===== src/rtl/muldiv_ctrl.sv =====
// ---------------------------------------------------------------------------
// muldiv_ctrl
//
// Iterative multiply/divide sequencer that owns the HI/LO register pair.
// It sits next to the ALU and is started by decode for the R-type
// mult/multu/div/divu/mfhi/mflo/mthi/mtlo funcs. A multiply runs 32
// shift-add steps and a divide runs 32 restoring steps. A final FIXUP
// step restores signs and writes HI/LO. While an operation is in flight,
// any new HI/LO request stalls the front end.
//
// Ports:
//   clk_in      - clock; all state changes on the rising edge
//   reset_in    - synchronous, active-high reset
//   start_in    - decoded instruction targets this block this cycle
//   func_in     - R-type func field selecting the operation
//   rs_data_in  - multiplicand / dividend / mthi-mtlo source
//   rt_data_in  - multiplier / divisor
//   busy_out    - operation in flight (state != IDLE)
//   stall_out   - start_in while busy; decode holds PC and instruction
//   done_out    - one-cycle pulse after HI/LO take a mult/div result
//   hi_out      - HI register
//   lo_out      - LO register
//   result_out  - mfhi/mflo write-back data (func_in[1] selects LO)
// ---------------------------------------------------------------------------
module muldiv_ctrl #(
    parameter int WIDTH = 32,
    // Iteration count; the datapath assumes one bit per step, so this must
    // equal WIDTH.
    parameter int STEPS = 32
) (
    input  logic             clk_in,
    input  logic             reset_in,
    input  logic             start_in,
    input  logic [5:0]       func_in,
    input  logic [WIDTH-1:0] rs_data_in,
    input  logic [WIDTH-1:0] rt_data_in,
    output logic             busy_out,
    output logic             stall_out,
    output logic             done_out,
    output logic [WIDTH-1:0] hi_out,
    output logic [WIDTH-1:0] lo_out,
    output logic [WIDTH-1:0] result_out
);

    // R-type func encodings handled here
    localparam logic [5:0] FUNC_MFHI  = 6'b010000;
    localparam logic [5:0] FUNC_MTHI  = 6'b010001;
    localparam logic [5:0] FUNC_MFLO  = 6'b010010;
    localparam logic [5:0] FUNC_MTLO  = 6'b010011;
    localparam logic [5:0] FUNC_MULT  = 6'b011000;
    localparam logic [5:0] FUNC_MULTU = 6'b011001;
    localparam logic [5:0] FUNC_DIV   = 6'b011010;
    localparam logic [5:0] FUNC_DIVU  = 6'b011011;

    localparam int            CW        = $clog2(STEPS + 1);
    localparam logic [CW-1:0] LAST_STEP = CW'(STEPS - 1);

    typedef enum logic [1:0] {
        IDLE,
        MUL,
        DIV,
        FIXUP
    } state_t;

    state_t               state;
    logic [CW-1:0]        step_cnt;

    // Multiply datapath: the product accumulates in the upper half and is
    // shifted right each step, so after STEPS steps it holds the full result.
    logic [WIDTH-1:0]     mcand;
    logic [WIDTH-1:0]     mplier;
    logic [2*WIDTH-1:0]   prod;

    // Divide datapath: quo starts as the dividend. Its MSB shifts into the
    // remainder while quotient bits shift in at the LSB.
    logic [WIDTH-1:0]     divisor;
    logic [WIDTH-1:0]     quo;
    logic [WIDTH-1:0]     rem;
    logic [WIDTH-1:0]     rs_raw;
    logic                 div_zero;

    // Sign bookkeeping for the FIXUP step
    logic                 is_div;
    logic                 neg;
    logic                 qneg;
    logic                 rneg;

    // Per-step combinational results
    logic                 signed_op;
    logic [WIDTH-1:0]     mul_addend;
    logic [WIDTH:0]       mul_sum;
    logic [WIDTH:0]       div_shift;
    logic                 div_fits;
    logic [WIDTH-1:0]     div_diff;

    // Absolute value for signed operations; unsigned operands pass through raw.
    function automatic logic [WIDTH-1:0] magnitude(input logic [WIDTH-1:0] v,
                                                   input logic             is_signed);
        return (is_signed && v[WIDTH-1]) ? -v : v;
    endfunction

    // Decode-side outputs are purely combinational. Decode needs the stall
    // and the move-from data in the same cycle it presents the instruction.
    assign busy_out   = (state != IDLE);
    assign stall_out  = start_in & busy_out;
    assign result_out = func_in[1] ? lo_out : hi_out;

    // One shift-add step and one restoring-divide step, computed from the
    // current registers. The sequential block commits only the one that
    // matches the state.
    always_comb begin
        signed_op  = (func_in == FUNC_MULT) || (func_in == FUNC_DIV);
        mul_addend = mplier[0] ? mcand : '0;
        mul_sum    = {1'b0, prod[2*WIDTH-1:WIDTH]} + {1'b0, mul_addend};
        div_shift  = {rem, quo[WIDTH-1]};
        div_fits   = (div_shift >= {1'b0, divisor});
        // When the trial fits, the true difference is below the divisor, so
        // dropping the top bit loses nothing.
        div_diff   = div_shift[WIDTH-1:0] - divisor;
    end

    // Sequencer: accept requests in IDLE, iterate in MUL/DIV, then write
    // HI/LO and pulse done in FIXUP. Reset aborts any operation without
    // touching HI/LO beyond clearing them.
    always_ff @(posedge clk_in) begin
        if (reset_in) begin
            state    <= IDLE;
            step_cnt <= '0;
            mcand    <= '0;
            mplier   <= '0;
            prod     <= '0;
            divisor  <= '0;
            quo      <= '0;
            rem      <= '0;
            rs_raw   <= '0;
            div_zero <= 1'b0;
            is_div   <= 1'b0;
            neg      <= 1'b0;
            qneg     <= 1'b0;
            rneg     <= 1'b0;
            hi_out   <= '0;
            lo_out   <= '0;
            done_out <= 1'b0;
        end else begin
            done_out <= 1'b0;
            case (state)
                IDLE: begin
                    if (start_in) begin
                        case (func_in)
                            FUNC_MULT, FUNC_MULTU: begin
                                mcand    <= magnitude(rs_data_in, signed_op);
                                mplier   <= magnitude(rt_data_in, signed_op);
                                neg      <= signed_op &
                                            (rs_data_in[WIDTH-1] ^ rt_data_in[WIDTH-1]);
                                prod     <= '0;
                                is_div   <= 1'b0;
                                step_cnt <= '0;
                                state    <= MUL;
                            end
                            FUNC_DIV, FUNC_DIVU: begin
                                quo      <= magnitude(rs_data_in, signed_op);
                                divisor  <= magnitude(rt_data_in, signed_op);
                                qneg     <= signed_op &
                                            (rs_data_in[WIDTH-1] ^ rt_data_in[WIDTH-1]);
                                rneg     <= signed_op & rs_data_in[WIDTH-1];
                                rem      <= '0;
                                rs_raw   <= rs_data_in;
                                div_zero <= (rt_data_in == '0);
                                is_div   <= 1'b1;
                                step_cnt <= '0;
                                state    <= DIV;
                            end
                            FUNC_MTHI: hi_out <= rs_data_in;
                            FUNC_MTLO: lo_out <= rs_data_in;
                            // mfhi/mflo are served by result_out; other funcs are ignored
                            FUNC_MFHI, FUNC_MFLO: ;
                            default: ;
                        endcase
                    end
                end

                MUL: begin
                    prod     <= {mul_sum, prod[WIDTH-1:1]};
                    mplier   <= mplier >> 1;
                    step_cnt <= step_cnt + 1'b1;
                    if (step_cnt == LAST_STEP) begin
                        state <= FIXUP;
                    end
                end

                DIV: begin
                    if (div_fits) begin
                        rem <= div_diff;
                        quo <= {quo[WIDTH-2:0], 1'b1};
                    end else begin
                        rem <= div_shift[WIDTH-1:0];
                        quo <= {quo[WIDTH-2:0], 1'b0};
                    end
                    step_cnt <= step_cnt + 1'b1;
                    if (step_cnt == LAST_STEP) begin
                        state <= FIXUP;
                    end
                end

                FIXUP: begin
                    if (is_div) begin
                        if (div_zero) begin
                            // Divide by zero: all-ones quotient and the raw
                            // dividend as remainder. No sign fixup applies.
                            lo_out <= '1;
                            hi_out <= rs_raw;
                        end else begin
                            lo_out <= qneg ? -quo : quo;
                            hi_out <= rneg ? -rem : rem;
                        end
                    end else begin
                        {hi_out, lo_out} <= neg ? -prod : prod;
                    end
                    done_out <= 1'b1;
                    step_cnt <= '0;
                    state    <= IDLE;
                end

                default: state <= IDLE;
            endcase
        end
    end

endmodule


===== config.mk =====
export PLATFORM = asap7
export DESIGN_NAME = muldiv_ctrl
export DESIGN_NICKNAME = d
export VERILOG_FILES = /design/src/rtl/muldiv_ctrl.sv
export SDC_FILE = /design/constraint.sdc
export NUM_CORES = 1
export LEC_CHECK = 0
export BUFFER_PORTS_ARGS = -buffer_cell BUFx2_ASAP7_75t_R
export CAP_MARGIN = 30
export CORE_UTILIZATION = 40
export CORNER = TC
export CTS_BUF_LIST = BUFx4_ASAP7_75t_R BUFx8_ASAP7_75t_R
export DETAILED_ROUTE_END_ITERATION = 10
export SYNTH_ARGS = -nofsm -noshare
export SYNTH_HDL_FRONTEND = slang
export SYNTH_SLANG_ARGS = --single-unit

===== constraint.sdc =====
# times in ps, capacitances in fF
create_clock -name clk_in -period 590 [get_ports clk_in]
set_input_delay 29.5 -clock clk_in [delete_from_list [all_inputs] [get_ports clk_in]]
set_output_delay 29.5 -clock clk_in [all_outputs]
set_load 2 [all_outputs]

### Word-level counts from Yosys, hierarchy flattened

Index checks and enable logic that the tools add are counted.

* word-level logic and storage cells: 111
* output and inout port bits: 99
* bits in registers: 334
* bits of input ports: 73

* reduce and logical (&&, ||, !) cells: 23
* magnitude comparators: 1
* muxes and demuxes: 40
* add/subtract/negate cells: 8
* bitwise gates (word level): 4
* equality and inequality tests: 18

Operators by type and width (count)
* $mux W32: 21
* $pmux W32 S2: 5
* $mux W64: 3
* $neg A32 Y32: 4
* $pmux W64 S2: 1
* $neg A64 Y64: 1
* $eq A6 B5 Y1 const B: 7
* $add A32 B32 Y33: 1
* $ge A33 B32 Y1: 1
* $logic_not A32 Y1: 1
* $sub A32 B32 Y32: 1
* $reduce_and A3 Y1: 8
* $pmux W6 S3: 1
* $mux W6: 2
* $ne A2 B1 Y1 const B: 5
* $reduce_bool A2 Y1: 5
* $add A6 B1 Y6 const B: 1
* $pmux W2 S3: 1
* $reduce_or A2 Y1: 3
* $eq A2 B2 Y1 const B: 2
* $mux W2: 2
* $ne A2 B2 Y1 const B: 2
* $pmux W2 S2: 1
* $reduce_or A4 Y1: 1
* other kinds (10): 14

### Depth between registers and ports, before layout

Gate-level depths: netlist of the first run.

* depth after elaboration: 7
* gate-level depth with buffers: 16
* mapped depth without buffers: 12

### Least setup slack after synthesis of the first run

No wires, ideal clock.

* path kind: flip-flop to flip-flop
* start: register mplier[0]
* end: register prod[49]
* buffers on the path: 5
* data arrival time: 559.3 ps
* stages on the path, launching flop included: 17
* path slack: 13.5 ps
* required time: 572.8 ps
* setup time: 17.2 ps
* period minus slack after synthesis: 576.5 ps
* path through: DFFHQNx1 BUFx2 BUFx2 BUFx2 BUFx2 BUFx2 NOR3x1 FAx1 OA21x2 OA21x2 AO211x2 AO221x1 OA21x2 AND2x2 XOR2x2 OAI22x1 AND2x2

* cells in the longest elaborated chain, start to end: 3

RTL lines
* from (decl): RTL line 71 `logic [WIDTH-1:0] mplier;`
* from (signal assigned): RTL line 152 `mplier <= magnitude(rt_data_in, signed_op);`
* from (signal assigned): RTL line 184 `mplier <= mplier >> 1;`
* $mux W32: RTL line 113 `mul_addend = mplier[0] ? mcand : '0;`
* $add A32 B32 Y33: RTL line 114 `mul_sum = {1'b0, prod[2*WIDTH-1:WIDTH]} + {1'b0, mul_addend};`
* $pmux W64 S2: RTL line 146 `case (state)`
* to (signal assigned): RTL line 183 `prod <= {mul_sum, prod[WIDTH-1:1]};`
* to (decl): RTL line 72 `logic [2*WIDTH-1:0] prod;`

No other way between the ends.
A chain may end at the register's enable or synchronous reset.

### Worst setup path in the final report of the first run

* start: register rem[0]
* end: register rem[12]

* cells in the longest elaborated chain, start to end: 3
* elaborated cells on any way between the ends: 4
* those cells by class: add/sub: 1; order compare: 1; mux: 2

RTL lines
* from (decl): RTL line 78 `logic [WIDTH-1:0] rem;`
* from (signal assigned): RTL line 193 `rem <= div_diff;`
* from (signal assigned): RTL line 196 `rem <= div_shift[WIDTH-1:0];`
* $sub A32 B32 Y32 / $ge A33 B32 Y1 (equally long branches): RTL line 119, 116
* $mux W32 (*): RTL line 192 `if (div_fits) begin`
* $pmux W32 S2 (*): RTL line 146

Mark *: on every way between the ends. The rest lies on a longest branch, timed or not.

==> key figures, run 1 <==
Setup path
  • CP peak stage delay: 79 ps
  • WP depth: 10
  • Internal reg-to-reg setup slack: 82 ps
  • R2R depth: 10
  • End of the critical path: rem[12]$_SDFFE_PP0P_
  • Crit. End Element: flip-flop
  • Worst-path cell chain: INVx1 -> NAND2x1 -> AOI221x1 -> AO22x1 -> AO21x1 -> AO21x1 -> AOI21x1 -> BUFx6f -> OR3x1 -> AO32x1
  • Crit path arrival time: 581 ps
  • Reg-to-reg endpoint: rem[12]$_SDFFE_PP0P_
  • Startpoint Class: flip-flop
  • CP Launch Point: rem[0]$_SDFFE_PP0P_
  • Slowest CP cell: DFFHQNx1
  • CP Buf/Inv Count: 2
  • CP max FO: 20
  • FF-to-FF Start: rem[0]$_SDFFE_PP0P_
  • Crit path top cell by count: AO21x1
  • Worst path top cell family by delay: compound AO/OA/AOI/OAI gates
  • Req. time, crit path: 663 ps
  • WS Path Type: reg2reg

Detailed routing
  • DR pass1 iterations: 5
  • # DRC: 0
  • Routed WL per cell: 3.27 microns
  • Routed WL: 11500 microns
  • Vias: 31400
  • Initial DRC count: 800
  • Routed Antenna Nets: 0
  • Vias per inst: 8.96

Clocking
  • Post-cts sizing count: 0
  • Clock Pin Slew Worst Setup and Hold Paths: 15 ps
  • Root Buffer: BUFx8
  • Htree depth: 2
  • Worst-Skew Late Latency: 91 ps
  • Post-CTS Setup Repair Bufs: 0
  • CTS tree: done
  • TritonCTS Sinks: 334
  • Clock buffer count from CTS: 44
  • Clock Tree Buf Depth: 3

STA
  • Fin crit period: 508 ps
  • Worst slew pin tran: 337 ps
  • Final Slew Violations: 20
  • Tcrit/Tclk final: 86.1%
  • Worst Setup Slack, final: 82.1 ps
  • Slew headroom: -5.43%
  • Max Clk Rate: 1970 MHz
  • Setup TNS: 0 ps
  • Final setup viols: 0
  • RSZ-0062 raised after global routing: false
  • Final Hold Viols: 0
  • Skew final: 6.48 ps

Floorplan
  • Core Box Area: 952 sq um
  • Die area: 0.00109 sq mm
  • Vert. Die Dim: 33 microns
  • Row count: 114
  • # IOs: 172
  • Starting Density: 40.4%
  • Die X: 33 microns

Place
  • DP Worst Slack: 90.6 ps
  • GP Congestion: 0.634
  • Post-detail-place hpwl: 8490 microns
  • Port Buffers: 171

Global route
  • Global-route wire length before repair: 16400 microns
  • Number of global-route vias before repair: 27000
  • Largest net degree at the start of global routing: 84
  • GR Overflow Total: 0
  • Total Routing Usage GR: 12.2%

Cells and area
  • Area Overhead vs Synth: 6.38%
  • # fillers: 4680
  • NumNets Final: 3264
  • Share of cells above drive strength 1: 43.1%
  • # diodes: 0

Logic synthesis
  • Syn_nets: 3179
  • Commonest cells post-synth: DFFHQNx1, BUFx2, XNOR2x2
  • Yosys cell types: 38
  • Adder and majority gate portion of the synthesized area: 1.16%
  • Mapped Cells: 3104
  • Area contributors post-synth: DFFHQNx1, XNOR2x2, AO21x1, BUFx2, AND2x2
  • Syn Std Cell Area: 384 sq um
  • Simple-Gate Fraction of Synth Area: 23.4%
  • Synth area leader: DFFHQNx1
  • Count leader, synth: DFFHQNx1
  • Post-synthesis compound-gate area fraction: 30.2%
  • Main combinational cell family by area after synthesis: compound AO/OA/AOI/OAI gates
  • Dominant synthesized flop cell: DFFHQNx1
  • Synth top area share: 25.3%
  • XOR/XNOR Fraction of Synth Area: 12.4%
  • Mean area per synthesized cell: 0.124 sq um
  • Post-synthesis sequential area ratio: 25.3%
  • Async set-reset flop share out of synthesis: 0%
  • FF+latch count, synth: 334
  • YS warnings: 1

Power
  • Max IR drop VDD: 1490 uV
  • Power density cells: 3780 mW/mm^2
  • Leakage: 435 nW

Min path
  • Critical hold path startpoint: rs_data_in[4]
  • Worst Hold Class: in2reg

Run
  • # Max-Cap Violations: 0

Run status
  • Failing checks: max-slew violations
  • Status: finished with violations
-- how the worst min path moves through the flow --
stage | endpoint | slack, ps | depth (start not counted)
6_report | lo_out[4]$_SDFFE_PP0P_ | 7 | 5
5_1_grt | divisor[7]$_SDFFE_PP0P_ | 0.9 | 3
4_1_cts | lo_out[4]$_SDFFE_PP0P_ | 0.09 | 5
3_5_place_dp | hi_out[8]$_SDFFE_PP0P_ | 60 | 1
3_3_place_gp | hi_out[8]$_SDFFE_PP0P_ | 61 | 1
2_1_floorplan | mcand[0]$_SDFFE_PP0P_ | 49 | 1
-- layout make-up --
cell class	instances	area, sq um	share of cell area [%]
flip-flops and latches	334	97.5	23.8
well taps	286	8.34	2.04
repair buffers	311	24.5	5.99
clock buffers	65	10.8	2.64
clock inverters	10	0.642	0.157
inverters	206	9.05	2.21
multi-input cells	2292	258	63.1
-- sequential cells by signal, summed over array words and instances (netlist names), 32 cells and up --
register  cells
mcand        32
quo          32
divisor      32
rs_raw       32
hi_out       32
lo_out       32
prod         64
rem          32
mplier       32
-- kinds of logic after synthesis --
logic type               count (synthesis)
flip-flops                             334
AND/OR/NAND/NOR                        987
AO/OA/AOI/OAI                          975
buffers and inverters                  478
adder cells (fa/ha/maj)                 33
XOR/XNOR                               297
-- repair_timing --
| action | 4_1_cts | 5_1_grt |
|---|---|---|
| setup endpoints to repair | 0 | 0 |
| hold buffers | 83 | 0 |
| hold endpoints to repair | 109 | 0 |
-- cells in the final DEF (no fill, tap or decap), types with 27 or more instances in the layout --
cell type	count
OAI22x1	73
DFFHQNx1	331
BUFx3	46
AND3x1	123
NOR2x1	131
OA222x2	42
XOR2x2	53
NAND2x1	189
AND2x2	212
OA21x2	151
AO21x1	239
XNOR2x2	244
MAJx2	31
BUFx2	253
OA211x2	148
AO32x1	46
OR2x2	79
AND4x1	63
AO221x1	65
BUFx8	57
OR4x1	27
OAI21x1	55
INVx1	205
AOI21x1	71
OR3x1	109
-- power breakdown --
part / leakage (nW) / switching (W) / total [W] / internal, W
Combinational: 347 / 0.000131 / 0.000237 / 0.000106
Clock: 15.2 / 0.000264 / 0.000618 / 0.000353
Sequential: 73.3 / 0.00000792 / 0.000689 / 0.000681
Total: 435 / 0.000403 / 0.00154 / 0.00114
-- through the flow --
step / total power (W) / hold WS [ps] / util, % / instance area [sq um] / instances
2_1_floorplan: 0.000888 / 48.9 / - / 384 / 3104
3_3_place_gp: 0.000933 / 60.8 / 41.1 / 391 / 3344
3_5_place_dp: 0.000935 / 59.9 / 41.1 / 391 / 3346
4_1_cts: 0.00154 / 0.0894 / 42.9 / 409 / 3504
5_1_grt: 0.00158 / 0.859 / 42.9 / 409 / 3504
6_report: 0.00154 / 6.54 / 42.9 / 409 / 3504
-- per-layer routing --
layer	GRT usage (%)	wire length [microns]	up-vias
M1	-	-	11200
M5	2.07	275	6
M4	3.45	1440	242
M6	0	5	0
M2	30.3	4450	17500
M7	0	0	-
M3	23.6	5280	2443
-- tightest hold or removal path: cells and delay by family --
kind,cells,cell delay [ps]
buffers and inverters,3,48
AO/OA/AOI/OAI,2,34
(Power assumes the default switching activity.)
==> run 2: changes to the inputs <==
CELL_PAD_IN_SITES_DETAIL_PLACEMENT = 1   (was not set)
CELL_PAD_IN_SITES_GLOBAL_PLACEMENT = 1   (was not set)
PLACE_DENSITY_LB_ADDON = 0.1   (was not set)
==> run 2 against run 1 <==
The run now ends clean. Worst setup slack worse by 5.5 ps. Sequential share of layout area hardly changed. Final cell count rose by 0.29%. Largest cell class unchanged. Largest power group unchanged.
==> key figures, run 2 (synthesis gave the netlist of run 1 again) <==
Detailed routing
  • Vias per inst: 8.90 (-0.65%)
  • Routed Antenna Nets: 0 (unchanged)
  • Initial DRC count: 955 (+19%)
  • Routed WL per cell: 3.45 microns (+5.7%)
  • # DRC: 0 (unchanged)
  • Vias: 31300 (-0.37%)
  • Routed WL: 12100 microns (+6.0%)
  • DR pass1 iterations: 6 (+1)

Clocking
  • Post-cts sizing count: 0 (unchanged)
  • CTS tree: done
  • Clock Pin Slew Worst Setup and Hold Paths: 16 ps (about the same)
  • Worst-Skew Late Latency: 90 ps (about the same)
  • TritonCTS Sinks: 334 (unchanged)
  • Htree depth: 2 (unchanged)
  • Clock buffer count from CTS: 46 (+4.5%)
  • Hold Buf Count CTS: 88 (+6.0%)
  • Clock Tree Buf Depth: 3 (unchanged)
  • Root Buffer: BUFx8
  • Post-CTS Setup Repair Bufs: 0 (unchanged)

Setup path
  • FF-to-FF Start: rem[0]$_SDFFE_PP0P_
  • Startpoint Class: flip-flop
  • CP Launch Point: rem[0]$_SDFFE_PP0P_
  • Crit path arrival time: 589 ps (+8 ps)
  • Internal reg-to-reg setup slack: 77 ps (-6 ps)
  • Crit. End Element: flip-flop
  • Worst-path cell chain: INVx1 -> NAND2x1 -> AOI221x1 -> AO22x1 -> AO21x1 -> AO21x1 -> AOI21x1 -> BUFx3 -> OR3x1 -> AO32x1
  • Crit path top cell by count: AO21x1
  • CP max FO: 18 (-10%)
  • Reg-to-reg endpoint: rem[5]$_SDFFE_PP0P_
  • Req. time, crit path: 665 ps (+2 ps)
  • WS Path Type: reg2reg
  • End of the critical path: rem[5]$_SDFFE_PP0P_
  • Slowest CP cell: DFFHQNx1
  • R2R depth: 10 (unchanged)
  • CP peak stage delay: 80 ps (about the same)

STA
  • Slew headroom: 18.4% (+24 points)
  • Final Hold Viols: 0 (unchanged)
  • Skew final: 6.14 ps (-0.347 ps)
  • RSZ-0062 raised after global routing: false
  • Tcrit/Tclk final: 87.0% (+0.93 points)
  • Final setup viols: 0 (unchanged)
  • Worst Setup Slack, final: 76.6 ps (-5.51 ps)
  • Final Slew Violations: 0 (-100%)
  • Fin crit period: 513 ps (+5.51 ps)
  • Worst hold slack: 7.70 ps (+1.16 ps)
  • Setup TNS: 0 ps (unchanged)
  • Max Clk Rate: 1950 MHz (-1.1%)
  • Worst slew pin tran: 261 ps (-76.2 ps)

Place
  • Post-detail-place hpwl: 9100 microns (+7.3%)
  • Port Buffers: 171 (unchanged)
  • Post-DP Area: 391 sq um (-0.15%)
  • GP Congestion: 0.605 (-4.6%)
  • DP Worst Slack: 88.7 ps (-1.91 ps)

Run status
  • Status: finished, final reports clean

Floorplan
  • Vert. Die Dim: 33 microns (unchanged)
  • Die area: 0.00109 sq mm (unchanged)
  • Starting Density: 40.4% (unchanged)
  • # IOs: 172 (unchanged)
  • Row count: 114 (unchanged)
  • Core Box Area: 952 sq um (unchanged)
  • Die X: 33 microns (unchanged)

Global route
  • Global-route wire length before repair: 17300 microns (+4.9%)
  • Total Routing Usage GR: 12.9% (+0.72 points)
  • Largest net degree at the start of global routing: 77 (-8.3%)
  • GR Overflow Total: 0 (unchanged)
  • Number of global-route vias before repair: 27300 (+1.2%)

Min path
  • Worst Hold Class: in2reg

Cells and area
  • # diodes: 0 (unchanged)
  • Commonest non-fill, non-tap cell in the layout: DFFHQNx1
  • Area Overhead vs Synth: 6.51%
  • Cell area after layout: 409 sq um (+0.12%)
  • Final core occ: 43.0% (+0.052 points)
  • NumNets Final: 3271 (+0.21%)
  • Most frequent cells in the layout: DFFHQNx1, BUFx2, XNOR2x2, AO21x1, AND2x2
  • Largest register by flop count: prod
  • Max FFs per register: 64 (unchanged)
  • Share of cells above drive strength 1: 43.3% (+0.18 points)

Power
  • Power density cells: 3820 mW/mm^2 (+1.3%)
  • Max IR drop VDD: 1380 uV (-7.3%)
  • Leakage: 435 nW (about the same)

Run
  • # Max-Cap Violations: 0 (unchanged)
==> run 2: per-stage QoR <==
step / total power [W] / cells
floorplan: 0.000888 / 3104
global placement: 0.000935 / 3344
detailed placement: 0.000937 / 3344
CTS: 0.00157 / 3512
global route: 0.00161 / 3514
finish: 0.00157 / 3514
==> run 2: where the power goes <==
part / total [W] / switching (W) / internal, W
clock: 0.000637 / 0.000271 / 0.000365
sequential: 0.000689 / 0.00000801 / 0.000681
combinational: 0.000240 / 0.000133 / 0.000106
==> run 2: cell type report <==
type	instances	area (sq um)
multi-input cells	2292	258
repair buffers	316	24.6
inverters	206	9.05
fillers	6018	543
well taps	286	8.34
clock buffers	73	11.3
clock inverters	7	0.481
flip-flops and latches	334	97.5
==> run 2: layer usage <==
layer	track usage [%]	wire (microns)
M3	23.9	5340
M4	3.64	1280
M7	0	0
M2	33.9	5280
M6	0	0
M5	1.75	236
==> run 2: how the worst min path moves through the flow <==
stage / start / end / slack, ps / cells past startpoint
3_5_place_dp: hi_out[8]$_SDFFE_PP0P_ / hi_out[8]$_SDFFE_PP0P_ / 60 / 1
5_1_grt: rs_data_in[15] / rs_raw[15]$_SDFFE_PP0P_ / 2 / 3
3_3_place_gp: hi_out[31]$_SDFFE_PP0P_ / hi_out[31]$_SDFFE_PP0P_ / 59 / 1
2_1_floorplan: rs_data_in[0] / mcand[0]$_SDFFE_PP0P_ / 49 / 1
6_report: reset_in / prod[43]$_SDFFE_PP0P_ / 8 / 2
4_1_cts: rs_data_in[25] / rs_raw[25]$_SDFFE_PP0P_ / 0.2 / 3
==> run 2: critical path: cells and delay by family, from the launching register on <==
kind                   cells  cell delay (ps)
AO/OA/AOI/OAI              6              265
buffers and inverters      2               96
flip-flops                 1               80
AND/OR/NAND/NOR            2               50
==> run 3: changes to the inputs <==
BUFFER_PORTS_ARGS = -buffer_cell BUFx4_ASAP7_75t_R   (was -buffer_cell BUFx2_ASAP7_75t_R)
==> run 3 against run 2 <==
First-iteration DRC count shrank 18%. Sequential share of layout area shrank 0.29 points. Fmax shrank 0.93%. Critical path type unchanged. Register-to-register slack lost 5 ps. Cell area grew 1.2%. Largest power group unchanged. Clock skew shrank 0.12 ps. Count of clock-buffer cells in the layout is the same. Largest cell class unchanged. Highest routed layer unchanged.
==> key figures, run 3 (synthesis gave the netlist of run 1 again) <==
Global route
  • Number of global-route vias before repair: 27500 (+0.52%)
  • Global-route wire length before repair: 17300 microns (about the same)
  • Largest net degree at the start of global routing: 110 (+43%)
  • Total Routing Usage GR: 12.9% (-0.025 points)
  • GR Overflow Total: 0 (unchanged)

Detailed routing
  • Routed Antenna Nets: 0 (unchanged)
  • M3 Wirelength: 5310 microns (-0.52%)
  • M4 Wirelength: 1180 microns (-8.0%)
  • DR pass1 iterations: 5 (-1)
  • Vias: 31300 (+0.12%)
  • Vias per inst: 8.95 (+0.49%)
  • Initial DRC count: 780 (-18%)
  • Routed WL: 12100 microns (-0.29%)
  • # DRC: 0 (unchanged)
  • Wl on M2: 5380 microns (+1.9%)
  • Top sig layer: M5
  • Routed WL per cell: 3.46 microns (about the same)

Setup path
  • FF-to-FF Start: rem[0]$_SDFFE_PP0P_
  • Worst-path cell chain: INVx1 -> FAx1 -> INVx1 -> MAJx2 -> MAJx2 -> AO221x1 -> OA21x2 -> OR3x1 -> AO22x1 -> OR5x1 -> AO32x1
  • CP peak stage delay: 80 ps (about the same)
  • Internal reg-to-reg setup slack: 72 ps (-5 ps)
  • Crit path arrival time: 600 ps (+11 ps)
  • Worst path top cell family by delay: compound AO/OA/AOI/OAI gates
  • Startpoint Class: flip-flop
  • CP max FO: 8 (-10)
  • WS Path Type: reg2reg
  • Reg-to-reg endpoint: rem[30]$_SDFFE_PP0P_
  • R2R depth: 11 (+1)
  • Req. time, crit path: 672 ps (+6 ps)
  • CP Buf/Inv Count: 2 (unchanged)
  • Slowest CP cell: DFFHQNx1
  • Crit. End Element: flip-flop

Floorplan
  • Core Box Area: 952 sq um (unchanged)
  • Die X: 33 microns (unchanged)
  • # IOs: 172 (unchanged)
  • Starting Density: 40.4% (unchanged)
  • Die area: 0.00109 sq mm (unchanged)
  • Row count: 114 (unchanged)
  • Vert. Die Dim: 33 microns (unchanged)

Cells and area
  • # fillers: 5990 (-0.47%)
  • Most frequent cells in the layout: DFFHQNx1, XNOR2x2, AO21x1, AND2x2, INVx1
  • Final core occ: 43.5% (+0.54 points)
  • Share of cells above drive strength 1: 43.0% (-0.23 points)
  • # diodes: 0 (unchanged)
  • Max FFs per register: 64 (unchanged)
  • Largest register by flop count: prod
  • Area Overhead vs Synth: 7.84%
  • Commonest non-fill, non-tap cell in the layout: DFFHQNx1
  • NumNets Final: 3256 (-0.46%)

Min path
  • Worst Hold Class: in2reg
  • Hold path cells: 4 (+2)
  • Critical hold path startpoint: rt_data_in[26]
  • Hold worst-path end: mplier[26]$_SDFFE_PP0P_

Clocking
  • Clock Tree Buf Depth: 3 (unchanged)
  • Htree depth: 2 (unchanged)
  • Root Buffer: BUFx8
  • CTS tree: done
  • Worst-Skew Late Latency: 91 ps (about the same)
  • Clock buffer count from CTS: 48 (+4.3%)
  • Clock Pin Slew Worst Setup and Hold Paths: 16 ps (about the same)
  • Post-cts sizing count: 0 (unchanged)
  • TritonCTS Sinks: 334 (unchanged)

Power
  • Max IR drop VDD: 1590 uV (+15%)
  • Internal power: 0.00120 W (+3.7%)
  • Sequential fraction of design power: 42.7% (-1.3 points)
  • Combinational Power Share: 15.1% (-0.2 points)
  • Clock power frac: 42.2% (+1.5 points)
  • Sw frac: 26.0% (-0.35 points)
  • Leakage: 448 nW (+3.0%)
  • Net load switching power: 0.000420 W (+1.8%)
  • Power density cells: 3900 mW/mm^2 (+2.0%)

STA
  • Fin crit period: 518 ps (+4.84 ps)
  • Final setup viols: 0 (unchanged)
  • Max Clk Rate: 1930 MHz (-0.93%)
  • Skew final: 6.02 ps (-0.115 ps)
  • Tcrit/Tclk final: 87.8% (+0.82 points)
  • Final Hold Viols: 0 (unchanged)
  • Setup TNS: 0 ps (unchanged)
  • RSZ-0062 raised after global routing: false
  • Slew headroom: 19.7% (+1.4 points)
  • Final Slew Violations: 0 (unchanged)
  • Worst Setup Slack, final: 71.7 ps (-4.84 ps)
  • Worst slew pin tran: 257 ps (-4.36 ps)

Run
  • # Max-Cap Violations: 0 (unchanged)

Run status
  • Status: finished, final reports clean

Place
  • DP Worst Slack: 84.0 ps (-4.69 ps)
  • GP Congestion: 0.593 (-2.1%)
  • Post-detail-place hpwl: 9050 microns (-0.62%)
  • Port Buffers: 171 (unchanged)
-- run 3: cell count changes in the layout (fill, tap and decap cells not counted), sizes merged --
cell / change
INV: +4
BUF: -17
-- run 3: final cells by class --
cell class,count,area (sq um),share of cell area [%]
Inverter,206,9.05,2.18
Multi-Input combinational cell,2292,258,62.3
Sequential cell,334,97.5,23.5
Tap cell,286,8.34,2.01
Clock buffer,73,12.3,2.96
Clock inverter,11,0.758,0.183
Timing Repair Buffer,299,28.5,6.88
-- run 3: what timing repair did --
item / CTS / global route
setup buffers: 0 / 0
hold buffers: 76 / 1
hold endpoints to repair: 90 / 1
-- run 3: worst max-delay path by stage --
stage / start / endpoint / slack, ps / cells past startpoint
2_1_floorplan: mplier[0]$_SDFFE_PP0P_ / prod[49]$_SDFFE_PP0P_ / 14 / 16
3_3_place_gp: rem[0]$_SDFFE_PP0P_ / rem[30]$_SDFFE_PP0P_ / 91 / 11
3_5_place_dp: rem[0]$_SDFFE_PP0P_ / rem[30]$_SDFFE_PP0P_ / 84 / 11
5_1_grt: rem[0]$_SDFFE_PP0P_ / rem[0]$_SDFFE_PP0P_ / 60 / 10
6_report: rem[0]$_SDFFE_PP0P_ / rem[30]$_SDFFE_PP0P_ / 72 / 11
4_1_cts: rem[0]$_SDFFE_PP0P_ / rem[30]$_SDFFE_PP0P_ / 78 / 11
-- run 3: power groups by stage --
stage	Sequential (W)	Clock [W]	Combinational [W]
final	0.000690	0.000682	0.000244
after global routing	0.000689	0.000715	0.000254
after CTS	0.000690	0.000687	0.000243
after detailed placement	0.000711	0	0.000233
after global placement	0.000711	0	0.000231
after floorplan	0.000707	0	0.000181
-- run 3: per-layer routing --
metal | GRT usage [%] | up-vias
M1 | - | 11200
M2 | 34.3 | 18000
M3 | 23.7 | 1884
M4 | 3.19 | 174
M5 | 1.86 | 0
M6 | 0 | 0
M7 | 0 | -
-- run 3: stage by stage --
stage / power, W / instance area (sq um) / hold WS, ps / std cells
global placement: 0.000942 / 396 / 60.0 / 3339
global route: 0.00166 / 415 / 0.325 / 3501
finish: 0.00162 / 415 / 6.04 / 3501
detailed placement: 0.000944 / 396 / 58.9 / 3340
CTS: 0.00162 / 414 / 0.0452 / 3500
floorplan: 0.000888 / 384 / 48.9 / 3104
-- run 3: tightest hold or removal path, stage by stage --
cell,delay (ps)
BUFx4,21
XNOR2x2,26
OA222x2,24
NOR2x1,8
